$ cat src/rtl/aes_pkg.sv
// Shared AES datapath types and constants for the output stage.
// Also provides the word-select helper used by the serializer.
package aes_pkg;

  localparam int AES_BLOCK_W         = 128;
  localparam int AES_WORD_W          = 32;
  localparam int AES_WORDS_PER_BLOCK = 4;

  typedef logic [AES_BLOCK_W-1:0] aes_block_t;
  typedef logic [AES_WORD_W-1:0]  aes_word_t;

  typedef enum logic {
    IDLE,
    STREAM
  } aes_ser_state_t;

  // Word 0 is the most significant 32 bits of the block.
  function automatic aes_word_t aes_word_sel(input aes_block_t blk, input logic [1:0] idx);
    aes_word_t w;
    w = '0;
    case (idx)
      2'd0: w = blk[127:96];
      2'd1: w = blk[95:64];
      2'd2: w = blk[63:32];
      2'd3: w = blk[31:0];
      default: w = '0;
    endcase
    return w;
  endfunction

endpackage

$ cat src/rtl/aes_block_fifo.sv
// DEPTH-entry FIFO of 128-bit plaintext blocks with count/full/empty status.
// Head entry is read combinationally so a freshly pushed block is visible next cycle.
module aes_block_fifo
  import aes_pkg::*;
#(
  parameter int DEPTH = 4
) (
  input  logic                     clk,
  input  logic                     n_rst,
  input  logic                     push,
  input  logic                     pop,
  input  logic                     flush,
  input  aes_block_t               wr_data,
  output aes_block_t               rd_data,
  output logic [$clog2(DEPTH):0]   count,
  output logic                     full,
  output logic                     empty
);

  localparam int AW = $clog2(DEPTH);
  localparam int CW = AW + 1;

  aes_block_t      mem [DEPTH];
  logic [AW-1:0]   wr_ptr_reg;
  logic [AW-1:0]   rd_ptr_reg;
  logic [CW-1:0]   count_reg;

  // Pointers wrap naturally because DEPTH is a power of two.
  always_ff @(posedge clk or negedge n_rst) begin
    if (!n_rst) begin
      wr_ptr_reg <= '0;
      rd_ptr_reg <= '0;
      count_reg  <= '0;
    end else if (flush) begin
      wr_ptr_reg <= '0;
      rd_ptr_reg <= '0;
      count_reg  <= '0;
    end else begin
      if (push) wr_ptr_reg <= wr_ptr_reg + 1'b1;
      if (pop)  rd_ptr_reg <= rd_ptr_reg + 1'b1;
      case ({push, pop})
        2'b10:   count_reg <= count_reg + 1'b1;
        2'b01:   count_reg <= count_reg - 1'b1;
        default: count_reg <= count_reg;
      endcase
    end
  end

  // Storage is deliberately not reset; only the pointers define validity.
  always_ff @(posedge clk) begin
    if (push && !flush) mem[wr_ptr_reg] <= wr_data;
  end

  assign rd_data = mem[rd_ptr_reg];
  assign count   = count_reg;
  assign full    = (count_reg == CW'(DEPTH));
  assign empty   = (count_reg == '0);

endmodule

$ cat src/rtl/aes_output_buffer.sv
// Buffers finished AES blocks and drains them as a 32-bit valid/ready word stream.
// Optional build macro AES_OUT_BSWAP_EN byte-reverses every output word.
module aes_output_buffer
  import aes_pkg::*;
#(
  parameter int DEPTH = 4
) (
  input  logic                     clk,
  input  logic                     n_rst,
  input  logic                     data_done,
  input  logic [127:0]             data_output,
  input  logic                     flush,
  output logic                     is_full,
  output logic [31:0]              word_out,
  output logic                     word_valid,
  input  logic                     word_ready,
  output logic                     word_last,
  output logic [$clog2(DEPTH):0]   blocks_stored
);

  localparam int CW = $clog2(DEPTH) + 1;

  aes_ser_state_t  state_reg, state_next;
  logic [1:0]      k_reg, k_next;
  logic            push, pop, fire, empty;
  logic [CW-1:0]   count, count_next;
  aes_block_t      head;
  aes_word_t       slice, word_mux;

  assign push = data_done && !is_full && !flush;
  assign fire = word_valid && word_ready;
  assign pop  = fire && (k_reg == 2'd3) && !flush;
  assign count_next = count + CW'(push) - CW'(pop);

  aes_block_fifo #(.DEPTH(DEPTH)) u_fifo (
    .clk     (clk),
    .n_rst   (n_rst),
    .push    (push),
    .pop     (pop),
    .flush   (flush),
    .wr_data (data_output),
    .rd_data (head),
    .count   (count),
    .full    (is_full),
    .empty   (empty)
  );

  always_ff @(posedge clk or negedge n_rst) begin
    if (!n_rst) begin
      state_reg <= IDLE;
      k_reg     <= '0;
    end else begin
      state_reg <= state_next;
      k_reg     <= k_next;
    end
  end

  // Leaving IDLE on the push edge gives first-word latency of one cycle.
  always_comb begin
    state_next = state_reg;
    k_next     = k_reg;
    case (state_reg)
      IDLE: begin
        if (count_next != '0) state_next = STREAM;
      end
      STREAM: begin
        if (fire) begin
          if (k_reg == 2'd3) begin
            k_next = '0;
            if (count_next == '0) state_next = IDLE;
          end else begin
            k_next = k_reg + 1'b1;
          end
        end
      end
      default: state_next = IDLE;
    endcase
    if (flush) begin
      state_next = IDLE;
      k_next     = '0;
    end
  end

  assign slice = aes_word_sel(head, k_reg);

`ifdef AES_OUT_BSWAP_EN
  genvar gi;
  for (gi = 0; gi < 4; gi++) begin : g_bswap
    assign word_mux[8*gi +: 8] = slice[31-8*gi -: 8];
  end
`else
  assign word_mux = slice;
`endif

  assign word_valid    = (state_reg == STREAM);
  assign word_last     = word_valid && (k_reg == 2'd3);
  assign word_out      = word_valid ? word_mux : '0;
  assign blocks_stored = count;

endmodule

$ cat config.mk
export PLATFORM = ihp-sg13g2
export DESIGN_NAME = aes_output_buffer
export DESIGN_NICKNAME = d
export VERILOG_FILES = /design/src/rtl/aes_pkg.sv /design/src/rtl/aes_block_fifo.sv /design/src/rtl/aes_output_buffer.sv
export SDC_FILE = /design/constraint.sdc
export NUM_CORES = 1
export LEC_CHECK = 0
export BUFFER_PORTS_ARGS = -buffer_cell sg13g2_buf_4
export CORE_ASPECT_RATIO = 2
export CORE_UTILIZATION = 30
export CTS_BUF_LIST = sg13g2_buf_16
export DETAILED_ROUTE_END_ITERATION = 7
export GPL_TIMING_DRIVEN = 1
export SLEW_MARGIN = 20
export SYNTH_ARGS = -nofsm -noshare
export SYNTH_HDL_FRONTEND = slang
export SYNTH_SLANG_ARGS = --single-unit
$ cat constraint.sdc
create_clock -name clk -period 1.6 [get_ports clk]
set_input_delay 0.32 -clock clk [delete_from_list [all_inputs] [get_ports clk]]
set_output_delay 0.32 -clock clk [all_outputs]
set_load 0.1 [all_outputs]
Yosys cells after proc, flatten, opt, wreduce, memory -nomap -nowiden
Memories as Yosys holds them, arrays and structs flattened.
Cells that the tools add are included.
{ "word_totals": {"register_bits": 10, "latchBits": 0, "ramBits": 512, "rom_bits": 0, "input_bits": 133, "out_inout_bits": 38, "word_cells": 58, "mem_count": 1} }
{ "op_classes": {"n_addsub": 7, "mul": 0, "n_div": 0, "n_lt_le_gt_ge": 0, "n_eq_ne": 6, "shifts": 0, "mux": 20, "n_bitwise": 1, "n_reduce_logical": 18} }
{ "mem_list": {"columns": ["memory", "words", "word_bits", "rd", "rd_clocked_by_memory_dff", "write_ports", "line_no", "rtl"], "rows": [
  ["u_fifo.mem", 4, 128, 1, 0, 1, "aes_block_fifo.sv:23", "aes_block_t mem [DEPTH];"]
]} }
{ "ops": {"columns": ["cell", "count"], "rows": [
  ["case mux 32 bit (4 select lines)", 1],
  ["2-to-1 mux 32 bit", 1],
  ["2-to-1 mux 2 bit", 8],
  ["nonzero test 2 bit", 4],
  ["logical AND 1 bit", 7],
  ["2-to-1 mux 1 bit", 7],
  ["adder 2 x 1 -> 2 bit, second input constant", 3],
  ["== test 2 bit, second input constant", 3],
  ["case mux 3 bit (2 select lines)", 1],
  ["nonzero test 3 bit", 2],
  ["== test 2 x 1 -> 1 bit, second input constant", 2],
  ["adder 3 x 1 -> 3 bit", 1],
  ["adder 3 x 1 -> 3 bit, second input constant", 1],
  ["== test 3 bit, second input constant", 1],
  ["logical NOT 3 bit", 1],
  ["2-to-1 mux 3 bit", 1],
  ["subtractor 3 x 1 -> 3 bit", 1],
  ["subtractor 3 x 1 -> 3 bit, second input constant", 1],
  ["logical NOT 1 bit", 2],
  ["logical NOT 2 bit", 1],
  ["case mux 1 bit (2 select lines)", 1],
  ["AND reduction 2 bit", 1],
  ["inverter 1 bit", 1]
]} }

Longest topological paths before layout
Gate-level depths: netlist of run 1.
{ "depth": {"word_depth": 12, "depth_mapped": 9, "depth_no_buf": 4} }

Cells and area by module
Synthesis of run 1 repeated with hierarchy kept, for this count alone.
{ "unflattened": {"hier_cells": 1393, "area_unflattened_um2": 44942.7} }
{ "modules_own_cells": {"columns": ["module", "instances", "cells_each", "area_each_um2", "seq_area_each_um2"], "rows": [
  ["aes_block_fifo", 1, 1290, 42828.9, 25425.2],
  ["aes_output_buffer", 1, 103, 2113.8, 147.0]
]} }

Worst setup path after synthesis of run 1
No wires, ideal clock.
{ "synth_timing": {"path_type": "register -> output", "start": "register state_reg (netlist: word_valid)", "end": "output word_out[22]", "arrival_time_ns": 1.819, "t_required_ns": 1.280, "slack_ns": -0.539, "stages_incl_launch_ff": 7, "n_path_buf": 3, "cell_sequence": "dfrbpq_1 > buf_2 > and3_1 > buf_2 > buf_1 > a22oi_1 > o21ai_1"} }
{ "synth_between": {"elab_chain_len": 1} }
{ "synth_lines": {"columns": ["element", "line_no", "rtl"], "rows": [
  ["start: declaration", "aes_output_buffer.sv:23", "aes_ser_state_t state_reg, state_next;"],
  ["start signal: assignment", "aes_output_buffer.sv:53", "state_reg <= state_next;"],
  ["2-to-1 mux 32 bit", "aes_output_buffer.sv:97", "assign word_out = word_valid ? word_mux : '0;"],
  ["end: declaration", "aes_output_buffer.sv:14", "output logic [31:0] word_out,"]
]} }
Every way passes these cells.

Worst setup path after layout of run 1
{ "layout_timing": {"start": "register u_fifo.rd_ptr_reg[0]", "end": "output word_out[8]"} }
{ "layout_between": {"elab_chain_len": 3} }
{ "layout_lines": {"columns": ["element", "line_no", "rtl"], "rows": [
  ["start: declaration", "aes_block_fifo.sv:25", "logic [AW-1:0] rd_ptr_reg;"],
  ["start signal: assignment", "aes_block_fifo.sv:40", "if (pop) rd_ptr_reg <= rd_ptr_reg + 1'b1;"],
  ["memory read (4 x 128 bit)", null, null],
  ["case mux 32 bit (4 select lines)", "aes_pkg.sv:21", "case (idx)"],
  ["2-to-1 mux 32 bit", "aes_output_buffer.sv:97", null]
]} }
Every way passes these cells.

==> summary.md, run 1 <==
| Metric | Value |
|---|---|
| Status | `finished with violations` |
| Failing checks | `fanout limit, setup timing` |
| Die height | `581.8 µm` |
| Die area | `179400 µm²` |
| Antenna violations before repair | `0` |
| Num CTS Buffers | `83` |
| H-tree levels | `4` |
| Vias in the first global route | `17190` |
| Via count | `15850` |
| Tmin final | `2.092 ns` |
| Initial DRC count | `733` |
| Final hold vios | `0` |
| Peak supply drop | `12340 µV` |
| Fillers | `8663` |
| PnR worst setup slack | `-0.4920 ns` |
| Root Driver | `buf_16` |
| Hpwl dp | `76.95 mm` |
| Final number of setup-violating endpoints | `32` |
| Routed wire length | `98.37 mm` |
| CTS clk-pin slew, worst paths | `0.02 ns` |
| Post-route clock skew | `0.01872 ns` |
| Longest Clk Path Bufs | `3` |
| R2r startpoint | `u_fifo.count[0]` |
| Seq/Total Area, Yosys | `57.03%` |
| # clock sinks | `522` |
| Worst EP required | `1.28 ns` |
| WHS | `0.1422 ns` |
| Worst Hold End | `u_fifo.wr_ptr_reg[1]` |
| DIE WIDTH | `308.4 µm` |
| Remaining antenna violation count | `0` |
| Slew margin rel. | `85.21%` |
| Syn-to-layout area delta | `33.06%` |
| Power density over the cells | `710.9 nW/µm²` |
| Share of layout cells above drive strength 1 | `19.61%` |
| Maxcap violations | `0` |
| Initial cell density of the core | `30.22%` |
| Synth top area share | `57.03%` |
| Worst-Margin Slew | `0.3708 ns` |
| Largest net degree at the start of global routing | `17` |
| Fin util | `40.21%` |
| Worst Setup End Kind | `output pin` |
| Nets@finish | `2894` |
| Dominant synthesized flop cell | `dfrbpq_1` |
| Ys Warns | `1` |
| Syn Area/Cell | `25.09 µm²` |
| CTS tree | `done` |
| Reg2reg setup slack | `0.12 ns` |
| Synth top area cells | `dfrbpq_1 57%, mux2_1 21%, mux4_1 5.4%, nand3_1 2.7%, nand2b_1 2.6%` |
| Final Total Pwr | `42.41 mW` |
| Hold Startpoint | `flush` |
| Hold Crit Class | `input pin to flop` |
| Max-fanout violation count | `1` |
| Mapped Cells | `1787` |
| Site row count | `144` |
| Final Slew Violations | `0` |
| I/O pins | `171` |
| Worst reg-to-reg path cell count | `7` |
| Setup CP Type | `flop to output pin` |
| # hold bufs at CTS | `0` |
| Yosys reg bits | `522` |
| ANT cells | `0` |
| RSZ-0062 raised after global routing | `yes` |
| Post-synth top area cell | `dfrbpq_1` |
| Pre-antenna DRT Iters | `5` |
| RR Endpoint | `u_fifo.mem[3][102]` |
| CP Max Fanout | `4` |
| Worst-Skew Late Latency | `0.34 ns` |
| DRC | `0` |
| First-pass GRT wire length | `142.1 mm` |
| Routability cong. | `0.5228` |
| Worst EP arrival | `1.77 ns` |
| Total track usage | `7.152%` |
| Number of port buffers | `170` |
| Post-synthesis cell area | `44840 µm²` |
| WL/cell | `35.46 µm` |
| CP startpoint kind | `flop` |
| Core area | `148400 µm²` |
| Synth unique cells | `31` |
| Well Taps | `0` |
| DR vias/cell | `5.713` |
| F_max | `0.4780 GHz` |
| Hold depth | `2` |
| Grt ovf | `0` |
| Max reg flops | `512` |
| Final period utilization | `130.8%` |
| Lkg Pwr | `6085 nW` |
-- how the worst max path moves through the flow --
stage / start / to / slack [ns] / cells after the start
final: u_fifo.rd_ptr_reg[0] / word_out[8] / -0.49 / 9
after global routing: u_fifo.rd_ptr_reg[0] / word_out[9] / -0.68 / 8
after CTS: u_fifo.rd_ptr_reg[1] / word_out[9] / -0.61 / 9
after detailed placement: u_fifo.rd_ptr_reg[1] / word_out[9] / -0.29 / 9
after global placement: u_fifo.rd_ptr_reg[1] / word_out[9] / -0.27 / 9
after floorplan: u_fifo.rd_ptr_reg[0] / word_out[10] / -0.16 / 7
-- power breakdown --
| part | switching, mW | internal, mW |
|---|---|---|
| Sequential | 1.33 | 22.6 |
| Clock | 4.22 | 8.88 |
| Combinational | 2.15 | 3.19 |
-- cell usage after synthesis (3+ instances only) --
library cell	count
xor2_1	4
o21ai_1	36
xnor2_1	3
a22oi_1	32
buf_8	31
buf_4	13
mux2_1	513
a21oi_1	3
dfrbpq_1	522
mux4_1	64
nand3_1	133
nor2_1	10
buf_2	45
nand4_1	33
buf_16	24
nand2_1	130
nor4_1	3
nor2b_1	4
buf_1	32
nand2b_1	130
inv_1	6
-- worst max-delay path: stages, from the launching register on --
cell	delay, ns
dfrbpq_2	0.20
buf_8	0.08
buf_16	0.07
buf_16	0.07
buf_1	0.08
mux4_1	0.27
a22oi_1	0.22
buf_8	0.14
o21ai_1	0.13
buf_8	0.16
-- placed cells by master, fill, tap and decap left out, drive strengths merged --
cell	Yosys	layout
buf	145	621
dfrbpq	522	522
mux2	513	513
tiehi	1	512
nand3	133	133
nand2b	131	131
nand2	130	130
mux4	64	64
o21ai	36	36
nand4	33	33
a22oi	32	32
nor2	10	10
inv	6	6
nor4	5	5
xor2	4	4
nor2b	4	4
xnor2	3	3
a21oi	3	3
nor3	2	2
or4	2	2
a221oi	2	2
and3	2	2
and2	2	2
or2	1	1
or3	1	1
-- cell families (layout without fill, tap and decap cells) --
logic type             Yosys count  count (layout)  share of synthesized area, %
multiplexers                   577             577                         26.20
flip-flops                     522             522                         57.03
AND/OR/NAND/NOR                456             456                         8.922
buffers and inverters          151             627                         5.981
AO/OA/AOI/OAI                   73              73                         1.628
XOR/XNOR                         7               7                        0.2266
other                            1             512                       0.01619
-- through the flow --
stage	cells	TNS [ns]	instance area (µm²)	setup slack, ns
5_1_grt	2774	-18.95	59670	-0.6813
6_report	2774	-12.99	59670	-0.4920
4_1_cts	2758	-16.34	59000	-0.6075
3_3_place_gp	2630	-2.515	52930	-0.2661
3_5_place_dp	2631	-3.191	52940	-0.2906
2_1_floorplan	2298	-5.023	48830	-0.1606
-- cell type report --
cell class	count	area, µm²	share of cell area [%]
flip-flops and latches	522	25580	42.87
multi-input cells	1113	16600	27.82
repair buffers	523	9297	15.58
clock buffers	98	4445	7.450
tie cells	512	3716	6.228
inverters	6	32.66	0.05474
-- layer usage --
layer   GRT usage, %  vias to the layer above  wire length [µm]  share of wire (%)
Metal1             -                     8382                 -                  -
Metal2         18.33                     7262             56010                 57
Metal3         10.84                      203             40880                 42
Metal4       0.06982                        0              1475                1.5
Metal5             0                        -                 0                  0
-- what timing repair did --
action,CTS,global route
gates cloned,0,0
resized for setup,143,61
pin swaps,68,60
setup endpoints to repair,33,77
setup buffers,31,22
(Power assumes the default switching activity.)
==> inputs of run 2 (changes only) <==
==> constraint.sdc (replaced) <==
create_clock -name clk -period 1.8 [get_ports clk]
set_input_delay 0.36 -clock clk [delete_from_list [all_inputs] [get_ports clk]]
set_output_delay 0.36 -clock clk [all_outputs]
set_load 0.1 [all_outputs]
==> run 2 against run 1 <==
  * The flow still finishes with violations (fanout limit, setup timing)
  * Non-clock buffer count decreased by 73
  * Cell count is 2.6% lower
  * Via count fell by 3.4%
  * Count of clock-buffer cells in the layout is the same
  * Critical path type unchanged
  * Critical endpoint is now word_out[27]
  * Largest cell class unchanged
==> summary.md, run 2 (synthesized netlist as in run 1, its figures left out) <==
| Metric | Value |
|---|---|
| Hold Crit Class | `input pin to async pin` |
| Grt ovf | `0 (unchanged)` |
| Worst EP required | `1.44 ns (+0.16 ns)` |
| Vias in the first global route | `16670 (-3.0%)` |
| Initial cell density of the core | `30.22% (unchanged)` |
| Share of layout cells above drive strength 1 | `16.85% (-2.8 points)` |
| Total track usage | `6.550% (-0.60 points)` |
| Remaining antenna violation count | `0 (unchanged)` |
| Dpl cells | `2569 (-2.4%)` |
| Fillers | `8800 (+1.6%)` |
| # clock sinks | `522 (unchanged)` |
| WHS | `0.2033 ns (+0.06111 ns)` |
| Status | `finished with violations` |
| Core area | `148400 µm² (unchanged)` |
| Final number of setup-violating endpoints | `32 (unchanged)` |
| H-tree levels | `4 (unchanged)` |
| Max reg flops | `512 (unchanged)` |
| CP startpoint kind | `flop` |
| Antenna violations before repair | `0 (unchanged)` |
| PnR worst setup slack | `-0.2040 ns (+0.2881 ns)` |
| CP Max Fanout | `8 (+4)` |
| Power density over the cells | `647.9 nW/µm² (-8.9%)` |
| Total negative slack | `-3.894 ns (+9.092 ns)` |
| Most frequent cells in the layout | `518 x dfrbpq_1, 513 x mux2_1, 512 x tiehi` |
| Slew margin rel. | `84.87% (-0.35 points)` |
| Die height | `581.8 µm (unchanged)` |
| Root Driver | `buf_16` |
| Setup CP Type | `flop to output pin` |
| Syn-to-layout area delta | `28.19%` |
| Site row count | `144 (unchanged)` |
| Commonest non-fill, non-tap cell in the layout | `dfrbpq_1` |
| Largest net degree at the start of global routing | `17 (unchanged)` |
| Nets@finish | `2821 (-2.5%)` |
| Via count | `15300 (-3.4%)` |
| Failing checks | `fanout limit, setup timing` |
| DRC | `0 (unchanged)` |
| DIE WIDTH | `308.4 µm (unchanged)` |
| First-pass GRT wire length | `131.9 mm (-7.2%)` |
| Routability cong. | `0.4845 (-7.3%)` |
| I/O pins | `171 (unchanged)` |
| CTS clk-pin slew, worst paths | `0.02 ns (about the same)` |
| Worst-Margin Slew | `0.3795 ns (+0.008655 ns)` |
| Num CTS Buffers | `83 (unchanged)` |
| Tmin final | `2.004 ns` |
| ANT cells | `0 (unchanged)` |
| Worst Setup End Kind | `output pin` |
| Longest Clk Path Bufs | `3 (unchanged)` |
| Maxcap violations | `0 (unchanged)` |
| Fin util | `38.73% (-1.5 points)` |
| Final Slew Violations | `0 (unchanged)` |
| RSZ-0062 raised after global routing | `yes` |
| Lkg Pwr | `6168 nW (+1.4%)` |
| Number of port buffers | `170 (unchanged)` |
| Post-route insts no fill | `2701 (-2.6%)` |
| Post-route clock skew | `0.01555 ns (-0.003177 ns)` |
| F_max | `0.4990 GHz` |
| Final period utilization | `111.3%` |
| Well Taps | `0 (unchanged)` |
| DR vias/cell | `5.666 (-0.82%)` |
| Routed wire length | `89.73 mm (-8.8%)` |
| Worst EP arrival | `1.64 ns (-0.13 ns)` |
| Worst-Skew Late Latency | `0.35 ns (about the same)` |
| WL/cell | `33.22 µm (-6.3%)` |
| Pre-antenna DRT Iters | `4 (-1)` |
| Final hold vios | `0 (unchanged)` |
| Peak supply drop | `27220 µV (+120%)` |
| Initial DRC count | `678 (-7.5%)` |
| Hpwl dp | `69.56 mm (-9.6%)` |
| CTS tree | `done` |
| Max-fanout violation count | `1 (unchanged)` |
| # hold bufs at CTS | `0 (unchanged)` |
| Die area | `179400 µm² (unchanged)` |
-- run 2: changes by cell type in the layout (fill, tap and decap cells not counted), sizes merged --
| cell | delta |
|---|---|
| buf | -73 |
-- run 2: area by class of cell --
class	instances	area [µm²]	share of cell area (%)
flip-flops and latches	522	25580	44.50
clock buffers	98	4445	7.734
tie cells	512	3716	6.465
inverters	6	32.66	0.05682
multi-input cells	1113	16600	28.87
repair buffers	450	7111	12.37
-- run 2: worst paths after layout --
check                                          start  cells past startpoint                   end  slack (ns)
worst max-delay path            u_fifo.rd_ptr_reg[1]                     10          word_out[27]       -0.20
max in group asynchronous                      n_rst                      2  u_fifo.rd_ptr_reg[1]        1.26
worst max register to register       u_fifo.count[0]                      7     u_fifo.mem[1][73]        0.15
worst min register to register     u_fifo.mem[0][80]                      1     u_fifo.mem[0][80]        0.31
min in group clk                     data_output[90]                      2     u_fifo.mem[1][90]        0.22
worst min-delay path                           n_rst                      1       u_fifo.count[1]        0.20
-- run 2: power breakdown --
group	total [mW]	internal, mW	switching, mW
sequential	21.3	20.1	1.15
clock	11.7	7.89	3.77
combinational	4.30	2.58	1.72
total	37.2	30.6	6.64
-- run 2: metrics by stage --
| step | worst slack, ns | total power, mW | cell area (µm²) |
|---|---|---|---|
| 2_1_floorplan | -0.0007647 | 24.32 | 48720 |
| 3_3_place_gp | 0.06927 | 25.47 | 50980 |
| 3_5_place_dp | -0.02753 | 25.57 | 50990 |
| 4_1_cts | -0.2839 | 37.47 | 57050 |
| 5_1_grt | -0.3889 | 38.46 | 57480 |
| 6_report | -0.2040 | 37.24 | 57480 |
-- run 2: critical path, stage by stage, from the launching register on --
cell and delay [ns]:
dfrbpq_2 0.20, buf_8 0.09, buf_1 0.09, buf_8 0.11, buf_2 0.09, buf_8 0.08
nand2b_1 0.08, nand3_1 0.06, nand4_1 0.10, o21ai_1 0.24, buf_8 0.18
-- run 2: metal layers --
metal   global-route usage (%)  wire length [µm]  vias up
Metal5                       0                 0        -
Metal4                 0.03491               874        0
Metal3                   10.53             39740      131
Metal2                   16.08             49120     6942
Metal1                       -                 -     8230
-- run 2: repair_timing --
action,4_1_cts,5_1_grt
pin swaps,67,46
resized for setup,169,46
setup endpoints to repair,32,39
setup buffers,22,21
